### config.mk
export PLATFORM = asap7
export DESIGN_NAME = cpu_controller_ws_flat
export DESIGN_NICKNAME = d
export VERILOG_FILES = /design/src/rtl/cpu_controller_ws_pkg.sv /design/src/rtl/cpu_controller_ws_if.sv /design/src/rtl/cpu_controller_ws_alu_decoder.sv /design/src/rtl/cpu_controller_ws.sv /design/src/flat_wrapper.sv
export SDC_FILE = /design/constraint.sdc
export NUM_CORES = 1
export LEC_CHECK = 0
export ABC_CLOCK_PERIOD_IN_PS = 940
export BUFFER_PORTS_ARGS = -buffer_cell BUFx2_ASAP7_75t_R
export CAP_MARGIN = 15
export CORE_ASPECT_RATIO = 1.2
export CORE_UTILIZATION = 55
export CORNER = WC
export DETAILED_ROUTE_END_ITERATION = 10
export PLACE_DENSITY = 0.83
export RECOVER_POWER = 100
export SYNTH_ARGS = -nofsm -noshare
export SYNTH_HDL_FRONTEND = slang
export SYNTH_HIERARCHICAL = 1
export SYNTH_MINIMUM_KEEP_SIZE = 0
export SYNTH_SLANG_ARGS = --single-unit
export TNS_END_PERCENT = 30
### constraint.sdc
# times in ps, capacitances in fF
create_clock -name clk -period 940 [get_ports clk]
set_clock_uncertainty 20 [all_clocks]
set_input_delay 47 -clock clk [delete_from_list [all_inputs] [get_ports clk]]
set_output_delay 47 -clock clk [all_outputs]
set_load 0.5 [all_outputs]
### src/rtl/cpu_controller_ws_pkg.sv
// Shared constants for the wait-state capable multicycle CPU controller.
package cpu_ctrl_pkg;

    localparam int unsigned STATE_W = 4;

    // FSM state encodings
    localparam logic [3:0] S_IF     = 4'd0;
    localparam logic [3:0] S_HALT   = 4'd1;
    localparam logic [3:0] S_ID     = 4'd2;
    localparam logic [3:0] S_BRANCH = 4'd3;
    localparam logic [3:0] S_JUMP   = 4'd4;
    localparam logic [3:0] S_C_ALU  = 4'd5;
    localparam logic [3:0] S_C_WB   = 4'd6;
    localparam logic [3:0] S_ST_EX  = 4'd7;
    localparam logic [3:0] S_ST_MEM = 4'd8;
    localparam logic [3:0] S_LD_EX  = 4'd9;
    localparam logic [3:0] S_LD_MEM = 4'd10;
    localparam logic [3:0] S_LD_WB  = 4'd11;
    localparam logic [3:0] S_IMM_EX = 4'd12;
    localparam logic [3:0] S_IMM_WB = 4'd13;
    localparam logic [3:0] S_TRAP   = 4'd14;

    // Opcodes (IR[15:12]); 11xx is the immediate group
    localparam logic [3:0] OP_LD  = 4'b0000;
    localparam logic [3:0] OP_ST  = 4'b0001;
    localparam logic [3:0] OP_JMP = 4'b0010;
    localparam logic [3:0] OP_BR  = 4'b0100;
    localparam logic [3:0] OP_C   = 4'b1000;

    // ALU operation codes
    localparam logic [2:0] ALU_ADD   = 3'b000;
    localparam logic [2:0] ALU_SUB   = 3'b001;
    localparam logic [2:0] ALU_AND   = 3'b010;
    localparam logic [2:0] ALU_OR    = 3'b011;
    localparam logic [2:0] ALU_NOT   = 3'b100;
    localparam logic [2:0] ALU_PASSA = 3'b101;
    localparam logic [2:0] ALU_PASSB = 3'b110;

    // Type-C func bit positions
    localparam int unsigned F_MOVETO   = 0;
    localparam int unsigned F_MOVEFROM = 1;
    localparam int unsigned F_ADD      = 2;
    localparam int unsigned F_SUB      = 3;
    localparam int unsigned F_AND      = 4;
    localparam int unsigned F_OR       = 5;
    localparam int unsigned F_NOT      = 6;
    localparam int unsigned F_NOP      = 7;

    // ALU operation source: fixed code from the FSM or decoded from func
    typedef enum logic {
        AOP_FIXED = 1'b0,
        AOP_FUNC  = 1'b1
    } aluop_e;

endpackage

### src/rtl/cpu_controller_ws_if.sv
// Controller <-> decoder/datapath/memory signal bundle.
interface cpu_controller_ws_if #(
    parameter int unsigned FUNC_W = 9,
    parameter int unsigned CNT_W  = 16
);
    logic [3:0]        opcode;
    logic [FUNC_W-1:0] func;
    logic              zero;
    logic              mem_ready;
    logic              stall_req;

    logic              mem_req;
    logic              AdrSrc, MemWrite, IRWrite, RegWrite, ResultSrc, A3Src;
    logic              PCWrite, Branch, OldPCWrite, MDRWrite;
    logic [1:0]        ALUSrcA, ALUSrcB, ImmSrc, PCSrc;
    logic [2:0]        ALUControl;
    logic              halted, illegal_op, bus_err, retire;
    logic [CNT_W-1:0]  instret;

    modport master (
        input  opcode, func, zero, mem_ready, stall_req,
        output mem_req, AdrSrc, MemWrite, IRWrite, RegWrite, ResultSrc, A3Src,
               PCWrite, Branch, OldPCWrite, MDRWrite,
               ALUSrcA, ALUSrcB, ImmSrc, PCSrc, ALUControl,
               halted, illegal_op, bus_err, retire, instret
    );

    modport slave (
        output opcode, func, zero, mem_ready, stall_req,
        input  mem_req, AdrSrc, MemWrite, IRWrite, RegWrite, ResultSrc, A3Src,
               PCWrite, Branch, OldPCWrite, MDRWrite,
               ALUSrcA, ALUSrcB, ImmSrc, PCSrc, ALUControl,
               halted, illegal_op, bus_err, retire, instret
    );
endinterface

### src/rtl/cpu_controller_ws_alu_decoder.sv
// ALU control decode: fixed FSM code or Type-C one-hot func field.
module alu_decoder
    import cpu_ctrl_pkg::*;
#(
    parameter int unsigned FUNC_W = 9
) (
    input  aluop_e            aluop_i,
    input  logic [2:0]        fixed_i,
    input  logic [FUNC_W-1:0] func_i,
    output logic [2:0]        alu_ctrl_o,
    output logic              no_op_o,
    output logic              move_to_o
);
    logic       one_hot;
    logic [2:0] func_code;

    // Exactly one func bit set; zero or multi-hot falls back to nop
    always_comb one_hot = (func_i != '0) && ((func_i & (func_i - FUNC_W'(1))) == '0);

    // Map the single active func bit to an ALU code
    always_comb begin
        func_code = ALU_ADD;
        no_op_o   = 1'b1;
        move_to_o = 1'b0;
        if (one_hot) begin
            no_op_o = 1'b0;
            case (1'b1)
                func_i[F_MOVETO]:   begin func_code = ALU_PASSA; move_to_o = 1'b1; end
                func_i[F_MOVEFROM]: func_code = ALU_PASSB;
                func_i[F_ADD]:      func_code = ALU_ADD;
                func_i[F_SUB]:      func_code = ALU_SUB;
                func_i[F_AND]:      func_code = ALU_AND;
                func_i[F_OR]:       func_code = ALU_OR;
                func_i[F_NOT]:      func_code = ALU_NOT;
                default:            no_op_o   = 1'b1;
            endcase
        end
    end

    // Select between FSM-supplied and func-derived operation
    always_comb alu_ctrl_o = (aluop_i == AOP_FUNC) ? func_code : fixed_i;

endmodule

### src/rtl/cpu_controller_ws.sv
// Multicycle CPU controller with memory wait states, traps, halt and instret.
module cpu_controller_ws
    import cpu_ctrl_pkg::*;
#(
    parameter int unsigned FUNC_W      = 9,
    parameter int unsigned MEM_TIMEOUT = 15,
    parameter int unsigned CNT_W       = 16
) (
    input  logic              clk,
    input  logic              rst,
    cpu_controller_ws_if.master bus
);
    localparam int unsigned WAIT_W = $clog2(MEM_TIMEOUT + 1) + 1;

    logic [STATE_W-1:0] state_q, state_d;
    logic [WAIT_W-1:0]  wait_q, wait_d;
    logic [CNT_W-1:0]   instret_q, instret_d;
    logic               illegal_q, illegal_d;
    logic               bus_err_q, bus_err_d;
    logic               timeout;
    aluop_e             aluop;
    logic [2:0]         alu_fixed;
    logic [2:0]         alu_ctrl;
    logic               no_op, move_to;

    alu_decoder #(.FUNC_W(FUNC_W)) u_alu_dec (
        .aluop_i    (aluop),
        .fixed_i    (alu_fixed),
        .func_i     (bus.func),
        .alu_ctrl_o (alu_ctrl),
        .no_op_o    (no_op),
        .move_to_o  (move_to)
    );

    // Wait budget exhausted for the current memory access
    always_comb timeout = (MEM_TIMEOUT != 0) && (wait_q == WAIT_W'(MEM_TIMEOUT));

    // Next state, wait counter and datapath controls
    always_comb begin
        state_d        = state_q;
        wait_d         = '0;
        illegal_d      = illegal_q;
        bus_err_d      = bus_err_q;
        aluop          = AOP_FIXED;
        alu_fixed      = ALU_ADD;
        bus.mem_req    = 1'b0;
        bus.AdrSrc     = 1'b0;
        bus.MemWrite   = 1'b0;
        bus.IRWrite    = 1'b0;
        bus.RegWrite   = 1'b0;
        bus.ResultSrc  = 1'b0;
        bus.A3Src      = 1'b0;
        bus.PCWrite    = 1'b0;
        bus.Branch     = 1'b0;
        bus.OldPCWrite = 1'b0;
        bus.MDRWrite   = 1'b0;
        bus.ALUSrcA    = 2'b00;
        bus.ALUSrcB    = 2'b00;
        bus.ImmSrc     = 2'b00;
        bus.PCSrc      = 2'b00;
        bus.halted     = 1'b0;
        bus.retire     = 1'b0;
        case (state_q)
            S_IF: begin
                if (bus.stall_req) begin
                    state_d = S_HALT;
                end else begin
                    bus.mem_req = 1'b1;
                    if (bus.mem_ready) begin
                        bus.IRWrite    = 1'b1;
                        bus.PCWrite    = 1'b1;
                        bus.OldPCWrite = 1'b1;
                        bus.ALUSrcB    = 2'b01;
                        state_d        = S_ID;
                    end else if (timeout) begin
                        bus_err_d = 1'b1;
                        state_d   = S_TRAP;
                    end else begin
                        wait_d = wait_q + WAIT_W'(1);
                    end
                end
            end
            S_HALT: begin
                bus.halted = 1'b1;
                if (!bus.stall_req) state_d = S_IF;
            end
            S_ID: begin
                if      (bus.opcode == OP_LD)      state_d = S_LD_EX;
                else if (bus.opcode == OP_ST)      state_d = S_ST_EX;
                else if (bus.opcode == OP_JMP)     state_d = S_JUMP;
                else if (bus.opcode == OP_BR)      state_d = S_BRANCH;
                else if (bus.opcode == OP_C)       state_d = S_C_ALU;
                else if (bus.opcode[3:2] == 2'b11) state_d = S_IMM_EX;
                else begin
                    illegal_d = 1'b1;
                    state_d   = S_TRAP;
                end
            end
            S_BRANCH: begin
                bus.ALUSrcA = 2'b10;
                alu_fixed   = ALU_SUB;
                bus.PCSrc   = 2'b10;
                bus.Branch  = 1'b1;
                bus.retire  = 1'b1;
                state_d     = S_IF;
            end
            S_JUMP: begin
                bus.PCSrc   = 2'b01;
                bus.PCWrite = 1'b1;
                bus.retire  = 1'b1;
                state_d     = S_IF;
            end
            S_C_ALU: begin
                bus.ALUSrcA = 2'b10;
                aluop       = AOP_FUNC;
                state_d     = S_C_WB;
            end
            S_C_WB: begin
                bus.A3Src    = move_to;
                bus.RegWrite = ~no_op;
                bus.retire   = 1'b1;
                state_d      = S_IF;
            end
            S_ST_EX, S_LD_EX: begin
                bus.ALUSrcB = 2'b10;
                alu_fixed   = ALU_PASSB;
                state_d     = (state_q == S_ST_EX) ? S_ST_MEM : S_LD_MEM;
            end
            S_ST_MEM, S_LD_MEM: begin
                bus.mem_req = 1'b1;
                bus.AdrSrc  = 1'b1;
                if (bus.mem_ready) begin
                    bus.MemWrite = (state_q == S_ST_MEM);
                    bus.MDRWrite = (state_q == S_LD_MEM);
                    bus.retire   = (state_q == S_ST_MEM);
                    state_d      = (state_q == S_ST_MEM) ? S_IF : S_LD_WB;
                end else if (timeout) begin
                    bus_err_d = 1'b1;
                    state_d   = S_TRAP;
                end else begin
                    bus.MemWrite = (state_q == S_ST_MEM);
                    wait_d       = wait_q + WAIT_W'(1);
                end
            end
            S_LD_WB: begin
                bus.ResultSrc = 1'b1;
                bus.RegWrite  = 1'b1;
                bus.retire    = 1'b1;
                state_d       = S_IF;
            end
            S_IMM_EX: begin
                bus.ALUSrcA = 2'b10;
                bus.ALUSrcB = 2'b10;
                // opcode[1:0] 00/01/10/11 lines up with add/sub/and/or
                alu_fixed   = {1'b0, bus.opcode[1:0]};
                state_d     = S_IMM_WB;
            end
            S_IMM_WB: begin
                bus.RegWrite = 1'b1;
                bus.retire   = 1'b1;
                state_d      = S_IF;
            end
            S_TRAP:  state_d = S_TRAP;
            default: state_d = S_TRAP;
        endcase
    end

    // Retired-instruction count, wraps
    always_comb instret_d = instret_q + CNT_W'(bus.retire);

    // State, wait counter, instret and sticky trap flags
    always_ff @(posedge clk or negedge rst) begin
        if (!rst) begin
            state_q   <= S_IF;
            wait_q    <= '0;
            instret_q <= '0;
            illegal_q <= 1'b0;
            bus_err_q <= 1'b0;
        end else begin
            state_q   <= state_d;
            wait_q    <= wait_d;
            instret_q <= instret_d;
            illegal_q <= illegal_d;
            bus_err_q <= bus_err_d;
        end
    end

    assign bus.ALUControl = alu_ctrl;
    assign bus.illegal_op = illegal_q;
    assign bus.bus_err    = bus_err_q;
    assign bus.instret    = instret_q;

endmodule
### src/flat_wrapper.sv
// flat-port wrapper written by rule: the top's interface ports become plain ports
module cpu_controller_ws_flat import cpu_ctrl_pkg::*;
#(
    parameter int unsigned FUNC_W      = 9,
    parameter int unsigned MEM_TIMEOUT = 15,
    parameter int unsigned CNT_W       = 16
)
  (clk, rst, bus_opcode, bus_func, bus_zero, bus_mem_ready, bus_stall_req, bus_mem_req, bus_AdrSrc, bus_MemWrite, bus_IRWrite, bus_RegWrite, bus_ResultSrc, bus_A3Src, bus_PCWrite, bus_Branch, bus_OldPCWrite, bus_MDRWrite, bus_ALUSrcA, bus_ALUSrcB, bus_ImmSrc, bus_PCSrc, bus_ALUControl, bus_halted, bus_illegal_op, bus_bus_err, bus_retire, bus_instret);
  cpu_controller_ws_if #(.FUNC_W(FUNC_W), .CNT_W(CNT_W)) bus_i ();
  input  logic clk;
  input  logic rst;
  input wire logic [$bits(bus_i.opcode)-1:0] bus_opcode;
  input wire logic [$bits(bus_i.func)-1:0] bus_func;
  input wire logic [$bits(bus_i.zero)-1:0] bus_zero;
  input wire logic [$bits(bus_i.mem_ready)-1:0] bus_mem_ready;
  input wire logic [$bits(bus_i.stall_req)-1:0] bus_stall_req;
  output wire logic [$bits(bus_i.mem_req)-1:0] bus_mem_req;
  output wire logic [$bits(bus_i.AdrSrc)-1:0] bus_AdrSrc;
  output wire logic [$bits(bus_i.MemWrite)-1:0] bus_MemWrite;
  output wire logic [$bits(bus_i.IRWrite)-1:0] bus_IRWrite;
  output wire logic [$bits(bus_i.RegWrite)-1:0] bus_RegWrite;
  output wire logic [$bits(bus_i.ResultSrc)-1:0] bus_ResultSrc;
  output wire logic [$bits(bus_i.A3Src)-1:0] bus_A3Src;
  output wire logic [$bits(bus_i.PCWrite)-1:0] bus_PCWrite;
  output wire logic [$bits(bus_i.Branch)-1:0] bus_Branch;
  output wire logic [$bits(bus_i.OldPCWrite)-1:0] bus_OldPCWrite;
  output wire logic [$bits(bus_i.MDRWrite)-1:0] bus_MDRWrite;
  output wire logic [$bits(bus_i.ALUSrcA)-1:0] bus_ALUSrcA;
  output wire logic [$bits(bus_i.ALUSrcB)-1:0] bus_ALUSrcB;
  output wire logic [$bits(bus_i.ImmSrc)-1:0] bus_ImmSrc;
  output wire logic [$bits(bus_i.PCSrc)-1:0] bus_PCSrc;
  output wire logic [$bits(bus_i.ALUControl)-1:0] bus_ALUControl;
  output wire logic [$bits(bus_i.halted)-1:0] bus_halted;
  output wire logic [$bits(bus_i.illegal_op)-1:0] bus_illegal_op;
  output wire logic [$bits(bus_i.bus_err)-1:0] bus_bus_err;
  output wire logic [$bits(bus_i.retire)-1:0] bus_retire;
  output wire logic [$bits(bus_i.instret)-1:0] bus_instret;
  assign bus_i.opcode = bus_opcode;
  assign bus_i.func = bus_func;
  assign bus_i.zero = bus_zero;
  assign bus_i.mem_ready = bus_mem_ready;
  assign bus_i.stall_req = bus_stall_req;
  assign bus_mem_req = bus_i.mem_req;
  assign bus_AdrSrc = bus_i.AdrSrc;
  assign bus_MemWrite = bus_i.MemWrite;
  assign bus_IRWrite = bus_i.IRWrite;
  assign bus_RegWrite = bus_i.RegWrite;
  assign bus_ResultSrc = bus_i.ResultSrc;
  assign bus_A3Src = bus_i.A3Src;
  assign bus_PCWrite = bus_i.PCWrite;
  assign bus_Branch = bus_i.Branch;
  assign bus_OldPCWrite = bus_i.OldPCWrite;
  assign bus_MDRWrite = bus_i.MDRWrite;
  assign bus_ALUSrcA = bus_i.ALUSrcA;
  assign bus_ALUSrcB = bus_i.ALUSrcB;
  assign bus_ImmSrc = bus_i.ImmSrc;
  assign bus_PCSrc = bus_i.PCSrc;
  assign bus_ALUControl = bus_i.ALUControl;
  assign bus_halted = bus_i.halted;
  assign bus_illegal_op = bus_i.illegal_op;
  assign bus_bus_err = bus_i.bus_err;
  assign bus_retire = bus_i.retire;
  assign bus_instret = bus_i.instret;
  cpu_controller_ws #(.FUNC_W(FUNC_W), .MEM_TIMEOUT(MEM_TIMEOUT), .CNT_W(CNT_W)) u_core (.clk(clk), .rst(rst), .bus(bus_i));
endmodule
# ---- Word level (Yosys, flattened, before mapping)
# Cells that the tools add are included.
dict set report classes {
  n_reduce_logical 14
  bitwise 8
  addsub 3
  muxes 67
  n_eq_ne 21
}
# op count
set ops {}
lappend ops {{4-bit 2-to-1 mux} 11}
lappend ops {{4-bit one-hot mux with 8 select lines} 1}
lappend ops {{1-bit 2-to-1 mux} 30}
lappend ops {{4-bit equality test, second input constant} 7}
lappend ops {{3-bit 2-to-1 mux} 9}
lappend ops {{4-bit by 3-bit equality test with 1-bit output, second input constant} 5}
lappend ops {{16-bit by 1-bit adder with 16-bit output} 1}
lappend ops {{5-bit 2-to-1 mux} 3}
lappend ops {{4-bit by 2-bit equality test with 1-bit output, second input constant} 3}
lappend ops {{1-bit one-hot mux with 2 select lines} 5}
lappend ops {{5-bit one-hot mux with 2 select lines} 1}
lappend ops {{9-bit AND} 1}
lappend ops {{9-bit logical NOT} 1}
lappend ops {{3-bit one-hot mux with 3 select lines} 1}
lappend ops {{9-bit nonzero test} 1}
lappend ops {{9-bit by 1-bit subtractor with 9-bit output, second input constant} 1}
lappend ops {{4-bit by 1-bit equality test with 1-bit output, second input constant} 2}
lappend ops {{4-bit logical NOT} 2}
lappend ops {{2-bit 2-to-1 mux} 4}
lappend ops {{2-bit one-hot mux with 2 select lines} 2}
lappend ops {{1-bit inverter} 7}
lappend ops {{7-bit AND reduction} 1}
lappend ops {{2-bit OR reduction} 3}
lappend ops {{3-bit OR reduction} 2}
lappend ops {{8 further kinds} 9}
dict set report word_totals {
  register_bits 27
}

# ---- Logic depth before layout (Yosys ltp)
# Gate-level depths: netlist of the first run.
dict set report logic_depth {
  ltp_word 10
  mapped_depth 9
}

# ---- Hierarchy
# The synthesis of the first run kept the hierarchy.
# module cells_per_inst area_per_inst_um2 n_inst seq_area_each_um2
set modules_own_cells {}
lappend modules_own_cells {cpu_controller_ws 197 25.938 1 10.235}
lappend modules_own_cells {alu_decoder 34 3.747 1 0.000}

# ---- Least setup slack after synthesis of the first run
# No wires, ideal clock.
dict set report synth_timing {
  path_kind {register to register}
  start {reg u_core.instret_q[2] (netlist: u_core/bus.instret[2])}
  end {reg u_core.instret_q[15] (netlist: u_core/bus.instret[15])}
  n_path_buf 0
  path_stages_with_launch 6
  slack_ps 440.3
  t_arrival_ps 442.5
  setup_time_ps 37.2
  required_ps 882.8
  path_cell_list {DFFASRHQNx1 OR4x1 OR3x1 OR5x1 OR5x1 XNOR2x1}
}
dict set report synth_via {
  elab_chain_cells 1
}
# item line
set synth_rtl {}
lappend synth_rtl {{start, declared} cpu_controller_ws.sv:17} ;# logic [CNT_W-1:0] instret_q, instret_d;
lappend synth_rtl {{start signal, assigned} cpu_controller_ws.sv:182} ;# instret_q <= instret_d;
lappend synth_rtl {{16-bit by 1-bit adder with 16-bit output} cpu_controller_ws.sv:169} ;# always_comb instret_d = instret_q + CNT_W'(bus.retire);
lappend synth_rtl {{net u_core.instret_d[15]} cpu_controller_ws.sv:17}
# The timed path passes the listed nets, and every way through them passes these cells.
# A chain may end at the register's enable or synchronous reset.

# ---- Worst setup path in the final report of the first run
dict set report layout_timing {
  start {reg u_core.state_q[3]}
  end {out bus_ALUControl[1]}
}
dict set report layout_via {
  elab_chain_cells 4
}
# item line
set layout_rtl {}
lappend layout_rtl {{start, declared} cpu_controller_ws.sv:15} ;# logic [STATE_W-1:0] state_q, state_d;
lappend layout_rtl {{start signal, assigned} cpu_controller_ws.sv:180} ;# state_q <= state_d;
lappend layout_rtl {{4-bit equality test / 4-bit by 3-bit equality test with 1-bit output (equally long branches)} cpu_controller_ws.sv:63} ;# case (state_q)
lappend layout_rtl {{2-bit OR reduction} cpu_controller_ws.sv:63}
lappend layout_rtl {{3-bit one-hot mux with 3 select lines *} cpu_controller_ws.sv:63}
lappend layout_rtl {{net u_core.alu_fixed[1]} cpu_controller_ws.sv:22} ;# logic [2:0] alu_fixed;
lappend layout_rtl {{3-bit 2-to-1 mux *} cpu_controller_ws_alu_decoder.sv:41} ;# always_comb alu_ctrl_o = (aluop_i == AOP_FUNC) ? func_code : fixed_i;
lappend layout_rtl {{end, declared} flat_wrapper.sv:32} ;# output wire logic [$bits(bus_i.ALUControl)-1:0] bus_ALUControl;
# Mark *: on every way through the listed nets, which the timed path passes. The rest lies on a longest branch.

==> qor.yml, run 1 <==
routing:
  drt_iter0_drc: 33
  wire_per_inst_microns: 1.53
  m4_length_microns: 50
  m2_length_microns: 191
  post-route-drc-count: 0
  ant_nets: 0
  first_pass_iters: 3
  vias_per_cell: 6.35
  via_count: 2304
  wl_m3_microns: 287
  totalWireLength_microns: 555
synth:
  ys_seq_area_frac: 0.345
  yosysMostFrequentCell: "INVx1"
  yosysUniqueCellTypes: 30
  synth_cells: 231
  yosys_most_used_dff: "DFFASRHQNx1"
  synth_area_sq_um: 29.7
  synth_top_cell_by_area: "DFFASRHQNx1"
  yosys.area.top_type_share: 0.345
  synthAdderAreaFrac: 0.00884
  synth_area_leaders: "DFFASRHQNx1 (34%), XNOR2x2 (7.0%), AND2x2 (6.5%)"
  ys_warn_count: 34
  synth_compound_area_frac: 0.194
  async_flop_share: 1.00
  ys_ff_latch: 27
  synth-xor-area-share: 0.0982
  synth_comb_area_leader: "simple AND/OR/NAND/NOR gates"
  synthTopCellsByCount: "INVx1 (33), DFFASRHQNx1 (27), AND2x2 (22)"
  syn-mean-instance-area_sq_um: 0.129
  synthSimpleGateAreaFrac: 0.266
layout:
  final_util: 0.692
  fin_area_sq_um: 36.0
  synthToLayoutAreaGrowth_pct: 21.2
  drive_gt1_frac: 0.400
  layout.nets: 324
  fillers: 306
  n_antenna_cell: 0
  multi_input_area_sq_um: 16.8
  regArea_sq_um: 10.2
grt:
  grt_max_degree: 28
  overflow: 0
  grt_first_pass_wirelength_microns: 889
  grt_pass1_vias: 2092
  track_usage: 0.0768
cts:
  root_buffer: "BUFx2"
  postCtsSetupBuffers: 0
  clk_pin_slew_worst_paths_ps: 74
  cts_tree: "built"
  cts_buffer_depth: 2
  clk_latency_ps: 78
  cts_buffers: 3
  cts_htree_levels: 1
  cts.sinks: 27
sta:
  period_share: 0.715
  finalHoldViolations: 0
  slew_headroom: 0.449
  tightest_slew_ps: 176
  fin_setup_tns_ps: 0
  rsz0062_at_grt: "no"
  drv_slew: 0
  fmax_mhz: 1490
  setup_violations: 0
  layout_min_cycle_time_ps: 672
floorplan:
  rows: 29
  ioPinCount: 60
  core_area_sq_um: 52.0
  die_area_sq_um: 87.5
  initial_utilization: 0.571
  die_y_microns: 10.0
  dieWidth_microns: 8.71
critical_path:
  end_kind: "primary output"
  crit_top_cell: "AND2x2"
  cp-start-kind: "flip-flop"
  path_class: "flip-flop to primary output"
  reg2reg_depth: 5
  required_ps: 873
  rrSetupSlack_ps: 385
  crit_fanout: 14
  crit_path_top_delay_cell: "DFFASRHQNx1"
  path_buf_inv: 2
  path_delay_family: "flip-flops"
  crit_chain: "INVx1, AND2x2, AO21x1, AO32x1, OA21x2, AND2x2, AO31x2, BUFx2"
  max_stage_delay_ps: 171
  rr_endpoint: "u_core/bus.instret[10]"
  reg2reg_from: "u_core/state_q[3]"
  cp.arrival_ps: 605
place:
  dpl.hpwl_microns: 437
  place_area_sq_um: 35.5
  io_buffers: 55
  place.gp.congestion: 0.539
pwr:
  power_density_nw_per_um2: 3510
  p_leak_nw: 383
  ir_drop_mv: 0.917
  power_uw: 126
run:
  drv_cap: 0
outcome:
  outcome: "complete, no violations"
hold_path:
  hp-class: "primary input to asynchronous set/reset pin"
## placed cells by master, fill, tap and decap left out, drive strengths merged, types with 3 or more instances in the layout
cell type	n
OR2	5
OR5	3
BUF	60
TIEHI	27
NAND2	4
TIELO	3
INV	34
OA211	4
OAI21	6
AO32	6
OR3	18
DFFASRHQN	27
AND2	22
AO31	3
AND3	14
NOR2	9
OA21	5
XNOR2	15
AO21	16
XOR2	3
OR4	10
## area by class of cell
class                   count  share of cell area
multi-input cells         154               0.468
flip-flops and latches     27               0.285
repair buffers             57               0.116
well taps                  58              0.0470
inverters                  33              0.0401
tie cells                  30              0.0365
clock buffers               3             0.00608
clock inverters             1             0.00243
## sequential cells by signal, summed over array words and instances, names as in the netlist
signal / cells
u_core/bus.bus_err: 1
u_core/state_q: 4
u_core/bus.instret: 16
u_core/wait_q: 5
u_core/bus.illegal_op: 1
## cell families after synthesis
| logic type | Yosys count |
|---|---|
| AND/OR/NAND/NOR | 87 |
| flip-flops | 27 |
| other | 2 |
| adder cells (fa/ha/maj) | 2 |
| XOR/XNOR | 18 |
| buffers and inverters | 48 |
| AO/OA/AOI/OAI | 47 |
## timing repair
action	in CTS	in global routing
hold endpoints to repair	27	0
resized for setup	0	0
hold buffers	2	0
## tightest hold or removal path: cells and delay by family
family   cells  cell delay, ps
buf+inv      3             125
## power breakdown
group / internal (mW) / total [mW] / switching (mW)
Sequential: 0.0342 / 0.0465 / 0.0123
Combinational: 0.0395 / 0.0687 / 0.0289
Clock: 0.00308 / 0.0111 / 0.00803
## per-layer routing
layer	up-vias	share of wire	global-route usage
M4	31	0.090	0.0243
M7	-	0	0
M6	0	0	0
M2	1243	0.34	0.155
M1	899	-	-
M3	131	0.52	0.164
M5	0	0.047	0.0303
## worst max path at each step
stage | startpoint | end | slack (ps) | cells after the start
6_report | u_core/state_q[3] | bus_ALUControl[1] | 268 | 8
3_5_place_dp | u_core/state_q[3] | bus_ALUControl[1] | 370 | 8
5_1_grt | u_core/state_q[3] | bus_ALUControl[1] | 247 | 8
2_1_floorplan | u_core/bus.instret[2] | u_core/bus.instret[15] | 440 | 5
4_1_cts | u_core/state_q[3] | bus_ALUControl[1] | 268 | 8
3_3_place_gp | u_core/state_q[3] | bus_ALUControl[1] | 374 | 8
## stage by stage
stage	setup slack [ps]	hold WS [ps]	instances
finish	268	10.7	363
global route	247	14.2	363
CTS	268	12.0	363
detailed placement	370	68.1	357
global placement	374	67.8	357
floorplan	440	-1.25	259
(Power assumes the default switching activity.)
==> run 2, diff against run 1 <==
ABC_AREA = 1   (was unset)
ABC_CLOCK_PERIOD_IN_PS = 538   (was 940)
CORE_UTILIZATION = 50   (was 55)
PLACE_DENSITY = 0.79   (was 0.83)
clock period = 538 ps   (was 940 ps; I/O delays follow)
==> qor.yml, run 2 <==
routing:
  wl_m3_microns: 302  # +5.2%
  ant_nets: 0  # unchanged
  drt_iter0_drc: 15  # -55%
  wire_per_inst_microns: 1.36  # -11%
  first_pass_iters: 3  # unchanged
  totalWireLength_microns: 585  # +5.4%
  vias_per_cell: 5.60  # -12%
  m4_length_microns: 50  # unchanged
  m2_length_microns: 207  # +8.4%
  via_count: 2407  # +4.5%
  post-route-drc-count: 0  # unchanged
synth:
  yosysUniqueCellTypes: 32  # +6.7%
  synthTopCellsByCount: "INVx1 (53), NAND2x1 (38), DFFASRHQNx1 (27)"
  ys_ff_latch: 27  # unchanged
  yosys_most_used_dff: "DFFASRHQNx1"
  yosysMostFrequentCell: "INVx1"
  synth_area_sq_um: 32.2  # +8.5%
  syn-mean-instance-area_sq_um: 0.118  # -7.8%
  ys_seq_area_frac: 0.318  # -0.0271
  ys_warn_count: 34  # unchanged
  synth_cells: 272  # +18%
  yosys.area.top_type_share: 0.318  # -0.0271
  synth_area_leaders: "DFFASRHQNx1 (32%), NAND2x1 (10%), INVx1 (7.2%)"
  async_flop_share: 1.00  # unchanged
  synth_top_cell_by_area: "DFFASRHQNx1"
place:
  place.gp.congestion: 0.551  # +2.2%
  dp_slack_ps: 13.5  # -356 ps
  dpl.hpwl_microns: 481  # +10%
  place_area_sq_um: 38.7  # +9.0%
  io_buffers: 55  # unchanged
layout:
  synthToLayoutAreaGrowth_pct: 24.1
  regArea_sq_um: 10.2  # unchanged
  n_antenna_cell: 0  # unchanged
  final_cell_mix: "BUFx2 (76), INVx1 (53), NAND2x1 (38)"
  fin_area_sq_um: 40.0  # +11%
  layout.nets: 385  # +19%
  final_common_cell: "BUFx2"
  drive_gt1_frac: 0.320  # -0.0803
  final_util: 0.635  # -0.0567
  largest_reg_flops: 16  # unchanged
  multi_input_area_sq_um: 18.4  # +9.3%
  fillers: 394  # +29%
cts:
  cts_tree: "built"
  cts_resized: 0  # unchanged
  root_buffer: "BUFx2"
  cts_htree_levels: 1  # unchanged
  cts_buffers: 3  # unchanged
  clk_latency_ps: 75  # -3 ps
  cts_buffer_depth: 2  # unchanged
  cts.sinks: 27  # unchanged
  clk_pin_slew_worst_paths_ps: 70  # -4 ps
sta:
  tightest_slew_ps: 184  # +7.56 ps
  fin_setup_tns_ps: 0  # unchanged
  slew_headroom: 0.426  # -0.0236
  finalHoldViolations: 0  # unchanged
  drv_slew: 0  # unchanged
  layout_min_cycle_time_ps: 518
  fin_ws_ps: 19.8  # -248 ps
  period_share: 0.963
  rsz0062_at_grt: "no"
  fmax_mhz: 1930
  setup_violations: 0  # unchanged
critical_path:
  cp-start-kind: "flip-flop"
  path_class: "flip-flop to primary output"
  required_ps: 491  # -382 ps
  crit_fanout: 7  # -7
  cp.arrival_ps: 471  # -134 ps
  end_kind: "primary output"
outcome:
  outcome: "complete, no violations"
run:
  drv_cap: 0  # unchanged
grt:
  use_m3: 0.168  # +0.00468
  overflow: 0  # unchanged
  busiest_layer: "M3"
  grt_first_pass_wirelength_microns: 989  # +11%
  grt_max_degree: 28  # unchanged
  grt_pass1_vias: 2444  # +17%
  use_m4: 0.0251  # +0.000790
  track_usage: 0.0741  # -0.00265
  use_m2: 0.140  # -0.0147
floorplan:
  dieWidth_microns: 9.33  # +7.1%
  die_y_microns: 10.8  # +7.4%
  rows: 32  # +10%
  core_area_sq_um: 63.0  # +21%
  die_area_sq_um: 101  # +15%
  initial_utilization: 0.512  # -0.0592
  ioPinCount: 60  # unchanged
pwr:
  p_leak_nw: 427  # +11%
  ir_drop_mv: 1.58  # +72%
  power_uw: 186  # +48%
  power_density_nw_per_um2: 4660  # +33%
hold_path:
  hp-class: "primary input to flip-flop"
-- run 2: cell types whose count changed in the layout (fill, tap and decap cells not counted), moves of 12 or more --
| cell | delta |
|---|---|
| NAND2x1 | +34 |
| INVx1 | +20 |
| XNOR2x2 | -12 |
| BUFx2 | +16 |
| NOR2x1 | +17 |
| OR3x1 | -13 |
-- run 2: repair_timing --
action / CTS / global route
endpoints found under the hold margin: 32 / 0
setup buffers: 0 / 4
setup endpoints to repair: 0 / 9
hold buffers: 10 / 0
-- run 2: report_power, final --
part	leakage (nW)	switching, mW	internal (mW)
Clock	3.77	0.0137	0.00593
Combinational	366	0.0566	0.0528
Sequential	56.9	0.00960	0.0474
Total	427	0.0799	0.106
-- run 2: worst max-delay path, cell delays in order (launching register included) --
cell and delay [ps]:
DFFASRHQNx1 138, INVx2 23, NOR2x1 42, AO22x1 74, AO21x1 43, NAND2x1 24
OAI21x1 19, BUFx2 30
-- run 2: final timing paths --
check | from | end | slack (ps) | cells past startpoint
setup / recovery | u_core/state_q[2] | bus_ALUControl[1] | 20 | 7
hold / removal | bus_mem_ready | u_core/state_q[1] | 5 | 5
setup reg to reg | u_core/state_q[2] | u_core/bus.instret[13] | 24 | 10
hold reg to reg | u_core/wait_q[4] | u_core/wait_q[4] | 76 | 2
max in group asynchronous | rst | u_core/bus.instret[3] | 426 | 4
min in group asynchronous | rst | u_core/bus.illegal_op | 20 | 4
-- run 2: per-stage QoR --
stage	std cells	hold WS (ps)
3_5_place_dp	412	49.3
3_3_place_gp	412	48.6
2_1_floorplan	300	-21.3
6_report	430	4.89
4_1_cts	426	3.61
5_1_grt	430	6.40
-- run 2: per-layer routing --
metal | up-vias | part of all wire
M1 | 994 | -
M2 | 1287 | 0.35
M3 | 98 | 0.52
M4 | 28 | 0.085
M5 | 0 | 0.043
M6 | 0 | 0
M7 | - | 0
-- run 2: layout make-up --
cell class	count	area share
clock buffers	4	0.00729
tie cells	30	0.0328
inverters	56	0.0627
repair buffers	73	0.135
well taps	64	0.0467
multi-input cells	176	0.460
flip-flops and latches	27	0.256
-- run 2: cell families after synthesis --
| group | synth area share |
|---|---|
| AND/OR/NAND/NOR | 0.376 |
| buffers and inverters | 0.105 |
| AO/OA/AOI/OAI | 0.143 |
| flip-flops | 0.318 |
| XOR/XNOR | 0.0548 |
| other | 0.00271 |
